<file path="config.mk">
export PLATFORM = ihp-sg13g2
export DESIGN_NAME = icw_ocw_sequencer
export DESIGN_NICKNAME = d
export VERILOG_FILES = /design/src/rtl/icw_ocw_sequencer.sv
export SDC_FILE = /design/constraint.sdc
export NUM_CORES = 1
export LEC_CHECK = 0
export ABC_AREA = 1
export ABC_CLOCK_PERIOD_IN_PS = 1100
export BUFFER_PORTS_ARGS = -buffer_cell sg13g2_buf_2
export CAP_MARGIN = 20
export CORE_MARGIN = 20
export CORE_UTILIZATION = 52
export DETAILED_ROUTE_END_ITERATION = 7
export PLACE_DENSITY = 0.79
export SETUP_SLACK_MARGIN = 0.05
export SYNTH_ARGS = -nofsm -noshare
export SYNTH_HDL_FRONTEND = slang
export SYNTH_SLANG_ARGS = --single-unit
</file>
<file path="constraint.sdc">
create_clock -name clk -period 1.1 [get_ports clk]
set_input_delay 0.22 -clock clk [delete_from_list [all_inputs] [get_ports clk]]
set_output_delay 0.22 -clock clk [all_outputs]
set_load 0.005 [all_outputs]
</file>
<file path="src/rtl/icw_ocw_sequencer.sv">
// icw_ocw_sequencer: 8259A ICW/OCW write sequencer; define SEQ_ERROR_EN to build the sticky ignored-write flag
module icw_ocw_sequencer #(
  parameter logic [7:0] IMR_INIT = 8'h00,
  parameter logic READ_SEL_INIT = 1'b0
) (
  input  logic       clk,
  input  logic       rst_n,
  input  logic       wr_stb,
  input  logic       a0,
  input  logic [7:0] din,
  output logic       init_done,
  output logic [4:0] vector_base,
  output logic       ltim,
  output logic       sngl,
  output logic       ic4,
  output logic [7:0] cascade_cfg,
  output logic       aeoi,
  output logic       upm,
  output logic [1:0] buf_ms,
  output logic       sfnm,
  output logic [7:0] imr,
  output logic       ocw2_stb,
  output logic [2:0] ocw2_cmd,
  output logic [2:0] ocw2_level,
  output logic       read_sel,
  output logic       smm,
  output logic       poll_stb,
  output logic       seq_error
);
  typedef enum logic [2:0] {IDLE, WAIT_ICW2, WAIT_ICW3, WAIT_ICW4, READY} state_t;
  state_t state;
  logic icw1;
  assign icw1 = !a0 && din[4];
  always_ff @(posedge clk or negedge rst_n)
    if (!rst_n) begin
      state <= IDLE;
      init_done <= 1'b0;
      vector_base <= '0;
      ltim <= 1'b0;
      sngl <= 1'b0;
      ic4 <= 1'b0;
      cascade_cfg <= '0;
      aeoi <= 1'b0;
      upm <= 1'b0;
      buf_ms <= '0;
      sfnm <= 1'b0;
      imr <= IMR_INIT;
      ocw2_stb <= 1'b0;
      ocw2_cmd <= '0;
      ocw2_level <= '0;
      read_sel <= READ_SEL_INIT;
      smm <= 1'b0;
      poll_stb <= 1'b0;
    end else begin
      ocw2_stb <= 1'b0;
      poll_stb <= 1'b0;
      if (wr_stb && icw1) begin
        ltim <= din[3];
        sngl <= din[1];
        ic4 <= din[0];
        imr <= IMR_INIT;
        read_sel <= READ_SEL_INIT;
        smm <= 1'b0;
        aeoi <= 1'b0;
        upm <= 1'b0;
        sfnm <= 1'b0;
        buf_ms <= '0;
        init_done <= 1'b0;
        state <= WAIT_ICW2;
      end else if (wr_stb)
        case (state)
          WAIT_ICW2:
            if (a0) begin
              vector_base <= din[7:3];
              state <= !sngl ? WAIT_ICW3 : ic4 ? WAIT_ICW4 : READY;
              init_done <= sngl && !ic4;
            end
          WAIT_ICW3:
            if (a0) begin
              cascade_cfg <= din;
              state <= ic4 ? WAIT_ICW4 : READY;
              init_done <= !ic4;
            end
          WAIT_ICW4:
            if (a0) begin
              sfnm <= din[4];
              buf_ms <= din[3:2];
              aeoi <= din[1];
              upm <= din[0];
              state <= READY;
              init_done <= 1'b1;
            end
          READY:
            if (a0)
              imr <= din;
            else if (!din[3]) begin
              ocw2_cmd <= din[7:5];
              ocw2_level <= din[2:0];
              ocw2_stb <= 1'b1;
            end else begin
              read_sel <= din[1] ? din[0] : read_sel;
              smm <= din[6] ? din[5] : smm;
              poll_stb <= din[2];
            end
          default: ;
        endcase
    end
`ifdef SEQ_ERROR_EN
  logic ignored;
  assign ignored = wr_stb && !icw1 && (state == IDLE || (state != READY && !a0));
  always_ff @(posedge clk or negedge rst_n)
    if (!rst_n)
      seq_error <= 1'b0;
    else
      seq_error <= (wr_stb && icw1) ? 1'b0 : (seq_error || ignored);
`else
  assign seq_error = 1'b0;
`endif
endmodule

</file>
**Word level (Yosys, flattened, before mapping)**

Cells that the tools add are included.

- Input port bits: 12
- Output and inout port bits: 41
- Word-level logic and storage cells: 106
- Flip-flop bits (word level): 43

- Equality and inequality tests: 8
- Mux-type cells: 56
- Reduce and logical (&&, ||, !) cells: 21
- Bitwise gates (word level): 3

Operators with widths:

| cell | count |
|---|---|
| two-way mux 1 bit | 39 |
| two-way mux 8 bit | 4 |
| two-way mux 3 bit | 7 |
| AND reduction 5 bit | 4 |
| nonzero test 2 bit | 7 |
| != test 3 bit, second input constant | 3 |
| one-hot mux 3 bit (3 select lines) | 1 |
| two-way mux 2 bit | 4 |
| AND reduction 4 bit | 2 |
| equality test 3 x 2 -> 1 bit, second input constant | 2 |
| AND reduction 3 bit | 2 |
| nonzero test 4 bit | 1 |
| equality test 3 x 1 -> 1 bit, second input constant | 1 |
| equality test 3 bit, second input constant | 1 |
| logical AND 1 bit | 3 |
| NOT 1 bit | 3 |
| one-hot mux 1 bit (3 select lines) | 1 |
| logical NOT 1 bit | 2 |
| != test 2 x 1 -> 1 bit, second input constant | 1 |

**Depth between registers and ports, before layout**

Gate-level depths: netlist of the first run.

- Depth in word-level cells: 6
- Depth in mapped cells: 8
- Gate-level depth less buffers: 7

**Least setup slack after synthesis of the first run**

OpenSTA, ideal clock, no wires.

- Path kind: reg-to-reg
- From: register state[0]
- To: register ocw2_cmd[0]
- Slack: 0.281 ns
- Path buffers: 1
- Setup time: 0.120 ns
- Arrival: 0.699 ns
- Clock period less this slack: 0.819 ns
- Stages on the path, launching flop included: 7
- Cells stage by stage: dfrbpq_1 -> nor2_2 -> nand3_1 -> nor2_2 -> buf_8 -> nor2_2 -> a21oi_2

- Word-level cells in the longest chain between the ends: 2

Ends and longest elaborated chain:

| item | line | RTL |
|---|---|---|
| start: declaration | 31 | `state_t state;` |
| start signal: assignment | 75 | `state <= !sngl ? WAIT_ICW3 : ic4 ? WAIT_ICW4 : READY;` |
| start signal: assignment | 81 | `state <= ic4 ? WAIT_ICW4 : READY;` |
| equality test 3 bit | 71 | `case (state)` |
| AND reduction 5 bit (no line) | -- |  |
| end signal: assignment | 97 | `ocw2_cmd <= din[7:5];` |
| end: declaration | 23 | `output logic [2:0] ocw2_cmd,` |

No other way between the ends.
A chain may end at the register's enable or synchronous reset.

**Worst setup path after layout of the first run**

- From: register state[0]
- To: register ocw2_cmd[2]

Same word-level chain as after synthesis.

==> flow_metrics.env, run 1 <==
export IMPL_first_global_vias=1521
export IMPL_power_density_nw_per_um2=1130
export IMPL_critPathTopFamily="simple AND/OR/NAND/NOR gates"
export IMPL_io_buffers=51
export IMPL_grt_ovfl_total=0
export IMPL_drt_iter0_drc=49
export IMPL_diodes=0
export IMPL_crit_fanout=6
export IMPL_fmax_mhz=1044
export IMPL_peakVddDrop_uv=10650
export IMPL_setup_ws_ns=0.1418
export IMPL_max_cap_violations=0
export IMPL_stdcell_count=272
export IMPL_worst_pin_slew_ns=0.2244
export IMPL_pwr_share_clk_pct=14.5
export IMPL_dp_slack_ns=0.1143
export IMPL_grt_max_degree=9
export IMPL_yosys_area_share_xor_xnor_pct=0
export IMPL_crit_type="flop to flop"
export IMPL_finalHoldViolations=0
export IMPL_clkSlewWorstSetupHoldPaths_ns=0.04
export IMPL_grt_pass1_wl_um=9806
export IMPL_switchingPower_uw=997.5
export IMPL_r2r_start="state[0]"
export IMPL_cts_sinks=42
export IMPL_ys_warn_count=1
export IMPL_p_sw_share_pct=21.92
export IMPL_place_inst=257
export IMPL_syn_cell_area_um2=3333
export IMPL_synth_compound_area_share_pct=11.11
export IMPL_drc_errors=0
export IMPL_hp_class="input pin to flop"
export IMPL_antenna_found_initial=0
export IMPL_cp_slowest_cell="dfrbpq_1"
export IMPL_cp_num_buf_inv=1
export IMPL_synth_seq_cells=42
export IMPL_yosysUniqueCellTypes=21
export IMPL_num_tap_cells=0
export IMPL_setup_viol=0
export IMPL_globalplace_congestion=0.5064
export IMPL_critPathLaunchType="flop"
export IMPL_rsz0062_at_grt="false"
export IMPL_route_metal3_wl_um=2958
export IMPL_tritoncts="done"
export IMPL_path_cells="nor2_2, nand3_1, nor2_2, buf_1, nor2_1, a21oi_1"
export IMPL_end_kind="flop"
export IMPL_holdBufCountCts=0
export IMPL_power_mw=4.550
export IMPL_cp_arrival_ns=1.06
export IMPL_io_pins=53
export IMPL_syn_area_per_cell_um2=17.01
export IMPL_cpMostUsedCell="nor2_2"
export IMPL_tns_ns=0
export IMPL_slew_viol_final=0
export IMPL_r2r_cells=6
export IMPL_die_w_um=120.1
export IMPL_wl_per_cell_um=23.33
export IMPL_clock_root_buffer="buf_4"
export IMPL_rows=20
export IMPL_via_per_inst=5.335
export IMPL_clkLatencyLatePin_ns=0.22
export IMPL_max_stage_delay_ns=0.23
export IMPL_synth_comb_area_leader="simple AND/OR/NAND/NOR gates"
export IMPL_r2r_end="ocw2_cmd[2]"
export IMPL_p_comb_share_pct=19.9
export IMPL_final_nets=280
export IMPL_p_leak_nw=148.2
export IMPL_route_metal4_wl_um=32
export IMPL_cts_buffers=9
export IMPL_min_period_over_period_pct=87.11
export IMPL_fin_crit_ns=0.9582
export IMPL_cts_buffer_depth=2
export IMPL_final_util_pct=66.84
export IMPL_outcome="finished clean"
export IMPL_netlist_instances=196
export IMPL_synthMuxAreaShare_pct=0
export IMPL_p_int_mw=3.553
export IMPL_h_tree_depth=3
export IMPL_min_from="din[7]"
export IMPL_hold_depth=3
export IMPL_grt_usage_pct=6.437
export IMPL_top_layer_used="Metal4"
export IMPL_r2r_slack_ns=0.14
export IMPL_slew_headroom_pct=91.05
export IMPL_start_util_pct=55.33
export IMPL_dr_pass1_iters=4
export IMPL_via_count=1451
export IMPL_die_height_um=120.1
export IMPL_die_area_um2=14410
export IMPL_routed_wl_um=6347
export IMPL_syn_nets=208
export IMPL_final_antenna_net_count=0
export IMPL_ys_seq_area_share_pct=61.73
export IMPL_pwr_share_seq_pct=65.6
export IMPL_syn_to_final_growth_pct=20.79
export IMPL_hold_path_end="imr[7]"
export IMPL_worstPathRequired_ns=1.20
export IMPL_wl_metal2_um=3355
export IMPL_drv_fanout=0
export IMPL_skew_ns=0.002610
export IMPL_synth_simple_area_share_pct=19.81
export IMPL_dp_hpwl_um=5058
export IMPL_drive_above_1_share_pct=29.41
export IMPL_coreArea_um2=6024
stage by stage:
stage          cell area, um^2  hold WS, ns
3_5_place_dp              3857       0.2807
6_report                  4026       0.1829
5_1_grt                   4026       0.1652
2_1_floorplan             3333       0.2736
4_1_cts                   4021       0.1680
3_3_place_gp              3857       0.2759
area by class of cell:
| class | instances | area [um^2] |
|---|---|---|
| tie cells | 1 | 7.258 |
| multi-input cells | 122 | 1034 |
| fillers | 304 | 1998 |
| clock buffers | 9 | 130.6 |
| clock inverters | 6 | 32.66 |
| repair buffers | 69 | 633.2 |
| inverters | 23 | 130.6 |
| flip-flops and latches | 42 | 2058 |
worst max path at each step:
| stage | startpoint | to | slack, ns | depth (start not counted) |
|---|---|---|---|---|
| 2_1_floorplan | state[0] | ocw2_cmd[0] | 0.28 | 6 |
| 3_3_place_gp | a0 | read_sel | 0.13 | 7 |
| 3_5_place_dp | a0 | vector_base[3] | 0.11 | 6 |
| 4_1_cts | state[1] | buf_ms[1] | 0.12 | 8 |
| 5_1_grt | state[0] | ocw2_cmd[0] | 0.06 | 6 |
| 6_report | state[0] | ocw2_cmd[2] | 0.14 | 6 |
power by group through the flow:
stage	clock network (mW)	registers (mW)	logic (mW)
2_1_floorplan	0	2.97	0.418
4_1_cts	0.674	2.99	0.937
5_1_grt	0.738	3.03	1.04
3_5_place_dp	0	3.01	0.933
6_report	0.660	2.98	0.907
3_3_place_gp	0	3.00	0.907
layout by cell type (no fill, tap or decap), types with 2 or more instances in the layout:
| cell | count |
|---|---|
| a21oi_1 | 12 |
| a21oi_2 | 3 |
| buf_1 | 10 |
| buf_2 | 56 |
| buf_4 | 11 |
| dfrbpq_1 | 42 |
| inv_1 | 28 |
| nand2_1 | 38 |
| nand2_2 | 2 |
| nand3_1 | 4 |
| nor2_1 | 22 |
| nor2_2 | 6 |
| nor2b_1 | 2 |
| nor3_1 | 6 |
| o21ai_1 | 24 |
kinds of logic (layout without fill, tap and decap cells):
logic type | count (synthesis) | count (layout)
buf+inv | 31 | 107
other cells | 1 | 1
simple gates | 83 | 83
compound gates | 39 | 39
flops | 42 | 42
what timing repair did:
action                                  in CTS  in global routing
setup buffers                                0                  0
resized for setup                            0                  2
endpoints found under the setup margin       0                  7
sequential cells by signal, indices dropped and copies added, names as in the netlist, 2 cells and up:
name and cells:
imr 8, ocw2_level 3, state 2, vector_base 5, buf_ms 2, cascade_cfg 8
ocw2_cmd 3
cell usage after synthesis:
| library cell | instances | area, um^2 |
|---|---|---|
| dfrbpq_1 | 42 | 2058 |
| nand2_1 | 38 | 275.8 |
| o21ai_1 | 24 | 217.7 |
| nor2_1 | 23 | 166.9 |
| inv_1 | 22 | 119.8 |
| a21oi_1 | 12 | 108.9 |
| nor3_1 | 6 | 54.43 |
| nor2_2 | 5 | 54.43 |
| nand3_1 | 4 | 36.29 |
| a21oi_2 | 3 | 43.55 |
| buf_1 | 3 | 21.77 |
| buf_4 | 2 | 29.03 |
| buf_8 | 2 | 47.17 |
| nand2_2 | 2 | 21.77 |
| nor2b_1 | 2 | 18.14 |
| buf_2 | 1 | 9.072 |
| inv_4 | 1 | 10.89 |
| nand2b_1 | 1 | 9.072 |
| nand3b_1 | 1 | 12.70 |
| nand4_1 | 1 | 10.89 |
| tielo | 1 | 7.258 |
worst reg2reg max path, delay by kind of cell (launching register included):
family	cells	stage delay [ns]
simple gates	4	0.41
buf+inv	1	0.15
flops	1	0.23
compound gates	1	0.05
routing by layer:
metal   global-route usage [%]  vias to the layer above
Metal3                   10.79                        8
Metal2                   15.53                      641
Metal4                       0                        0
Metal1                       -                      802
Metal5                       0                        -
(Power assumes the default switching activity.)
==> run 2: changes to the inputs <==
--- a/config.mk
+++ b/config.mk
@@ -10,9 +10,9 @@
 export BUFFER_PORTS_ARGS = -buffer_cell sg13g2_buf_2
 export CAP_MARGIN = 20
 export CORE_MARGIN = 20
-export CORE_UTILIZATION = 52
+export CORE_UTILIZATION = 45
 export DETAILED_ROUTE_END_ITERATION = 7
-export PLACE_DENSITY = 0.79
+export PLACE_DENSITY = 0.7
 export SETUP_SLACK_MARGIN = 0.05
 export SYNTH_ARGS = -nofsm -noshare
 export SYNTH_HDL_FRONTEND = slang
==> flow_metrics.env, run 2 (synthesized netlist as in run 1, its figures left out) <==
export IMPL_dp_hpwl_um=5074
export IMPL_finish_instance_area_um2=4021
export IMPL_power_density_nw_per_um2=1129
export IMPL_tns_ns=0
export IMPL_max_cap_violations=0
export IMPL_slew_viol_final=0
export IMPL_io_buffers=51
export IMPL_min_from="din[7]"
export IMPL_critPathLaunch="state[0]"
export IMPL_layout_commonest_cell="buf_2"
export IMPL_grt_usage_pct=5.737
export IMPL_crit_type="flop to flop"
export IMPL_multi_input_area_um2=1034
export IMPL_cts_buffers=9
export IMPL_drc_errors=0
export IMPL_fin_crit_ns=0.9634
export IMPL_num_tap_cells=0
export IMPL_clkSlewWorstSetupHoldPaths_ns=0.05
export IMPL_worstPathRequired_ns=1.20
export IMPL_worst_pin_slew_ns=0.1943
export IMPL_final_nets=282
export IMPL_holdBufCountCts=0
export IMPL_p_leak_nw=212.6
export IMPL_io_pins=53
export IMPL_die_w_um=126.1
export IMPL_final_util_pct=56.59
export IMPL_antenna_found_initial=0
export IMPL_rows=22
export IMPL_clock_root_buffer="buf_4"
export IMPL_die_height_um=126.1
export IMPL_coreArea_um2=7105
export IMPL_start_util_pct=46.91
export IMPL_slew_headroom_pct=92.25
export IMPL_drt_iter0_drc=35
export IMPL_first_global_vias=1472
export IMPL_crit_fanout=6
export IMPL_critPathLaunchType="flop"
export IMPL_fmax_mhz=1038
export IMPL_clkLatencyLatePin_ns=0.23
export IMPL_die_area_um2=15890
export IMPL_grt_pass1_wl_um=9691
export IMPL_r2r_start="state[0]"
export IMPL_cp_arrival_ns=1.06
export IMPL_end_kind="flop"
export IMPL_min_period_over_period_pct=87.58
export IMPL_via_per_inst=5.263
export IMPL_skew_ns=0.006320
export IMPL_wl_per_cell_um=23.16
export IMPL_globalplace_congestion=0.5031
export IMPL_cts_sinks=42
export IMPL_syn_to_final_growth_pct=20.63
export IMPL_grt_ovfl_total=0
export IMPL_tritoncts="done"
export IMPL_diodes=0
export IMPL_cts_buffer_depth=2
export IMPL_final_antenna_net_count=0
export IMPL_drv_fanout=0
export IMPL_routed_wl_um=6347
export IMPL_via_count=1442
export IMPL_place_inst=258
export IMPL_fin_hold_ws_ns=0.1872
export IMPL_setup_viol=0
export IMPL_stdcell_count=274
export IMPL_outcome="finished clean"
export IMPL_r2r_slack_ns=0.14
export IMPL_dr_pass1_iters=4
export IMPL_n_fill_cell=400
export IMPL_drive_above_1_share_pct=28.10
export IMPL_hp_class="input pin to flop"
export IMPL_finalHoldViolations=0
export IMPL_h_tree_depth=3
export IMPL_peakVddDrop_uv=12830
export IMPL_regArea_um2=2058
export IMPL_top_regs="cascade_cfg: 8 flops, imr: 8 flops, vector_base: 5 flops"
export IMPL_grt_max_degree=9
export IMPL_placed_area_um2=3847
export IMPL_rsz0062_at_grt="false"
export IMPL_layout_common_cells="buf_2 (54), dfrbpq_1 (42), nand2_1 (38), inv_1 (28), o21ai_1 (24)"
[run 2: cell count changes in the layout (fill, tap and decap cells not counted)]
cell,previous run,this run
buf_2,56,54
buf_8,1,0
buf_1,10,15
[run 2: repair_timing]
item                       in CTS  in global routing
setup buffers                   0                  1
resized for setup               0                  1
setup endpoints to repair       0                  3
[run 2: metrics by stage]
stage               setup WS (ns)  power, mW
global route              0.06755      4.809
CTS                        0.1100      4.601
floorplan                  0.2813      3.390
global placement          0.09511      3.916
finish                     0.1366      4.540
detailed placement        0.09003      3.940
[run 2: area by class of cell]
type / instances / share of cell area (%)
Sequential cell: 42 / 51.17
Tie cell: 1 / 0.1805
Clock buffer: 9 / 3.249
Multi-Input combinational cell: 122 / 25.72
Inverter: 23 / 3.249
Timing Repair Buffer: 71 / 15.61
Clock inverter: 6 / 0.8123
[run 2: critical path: stages, from the launching register on]
cell	delay (ns)
dfrbpq_1	0.23
nor2_2	0.09
nand3_1	0.14
nor2_2	0.12
buf_1	0.14
nor2_1	0.05
a21oi_1	0.06
[run 2: routing by layer]
metal | wire length [um] | up-vias | track usage [%]
Metal5 | 0 | - | 0
Metal4 | 52 | 0 | 0
Metal3 | 2997 | 16 | 9.216
Metal2 | 3298 | 618 | 14.37
Metal1 | - | 808 | -
[run 2: final timing paths]
kind	to	cells after the start
worst max-delay path	ocw2_cmd[2]	6
worst min register to register	imr[0]	2
worst min-delay path	imr[7]	3
min in group asynchronous	cascade_cfg[1]	1
max in group asynchronous	ocw2_stb	3
worst max register to register	ocw2_cmd[2]	6
[run 2: where the power goes]
| part | switching (mW) | internal (mW) |
|---|---|---|
| combinational | 0.449 | 0.468 |
| clock | 0.340 | 0.317 |
| sequential | 0.200 | 2.77 |
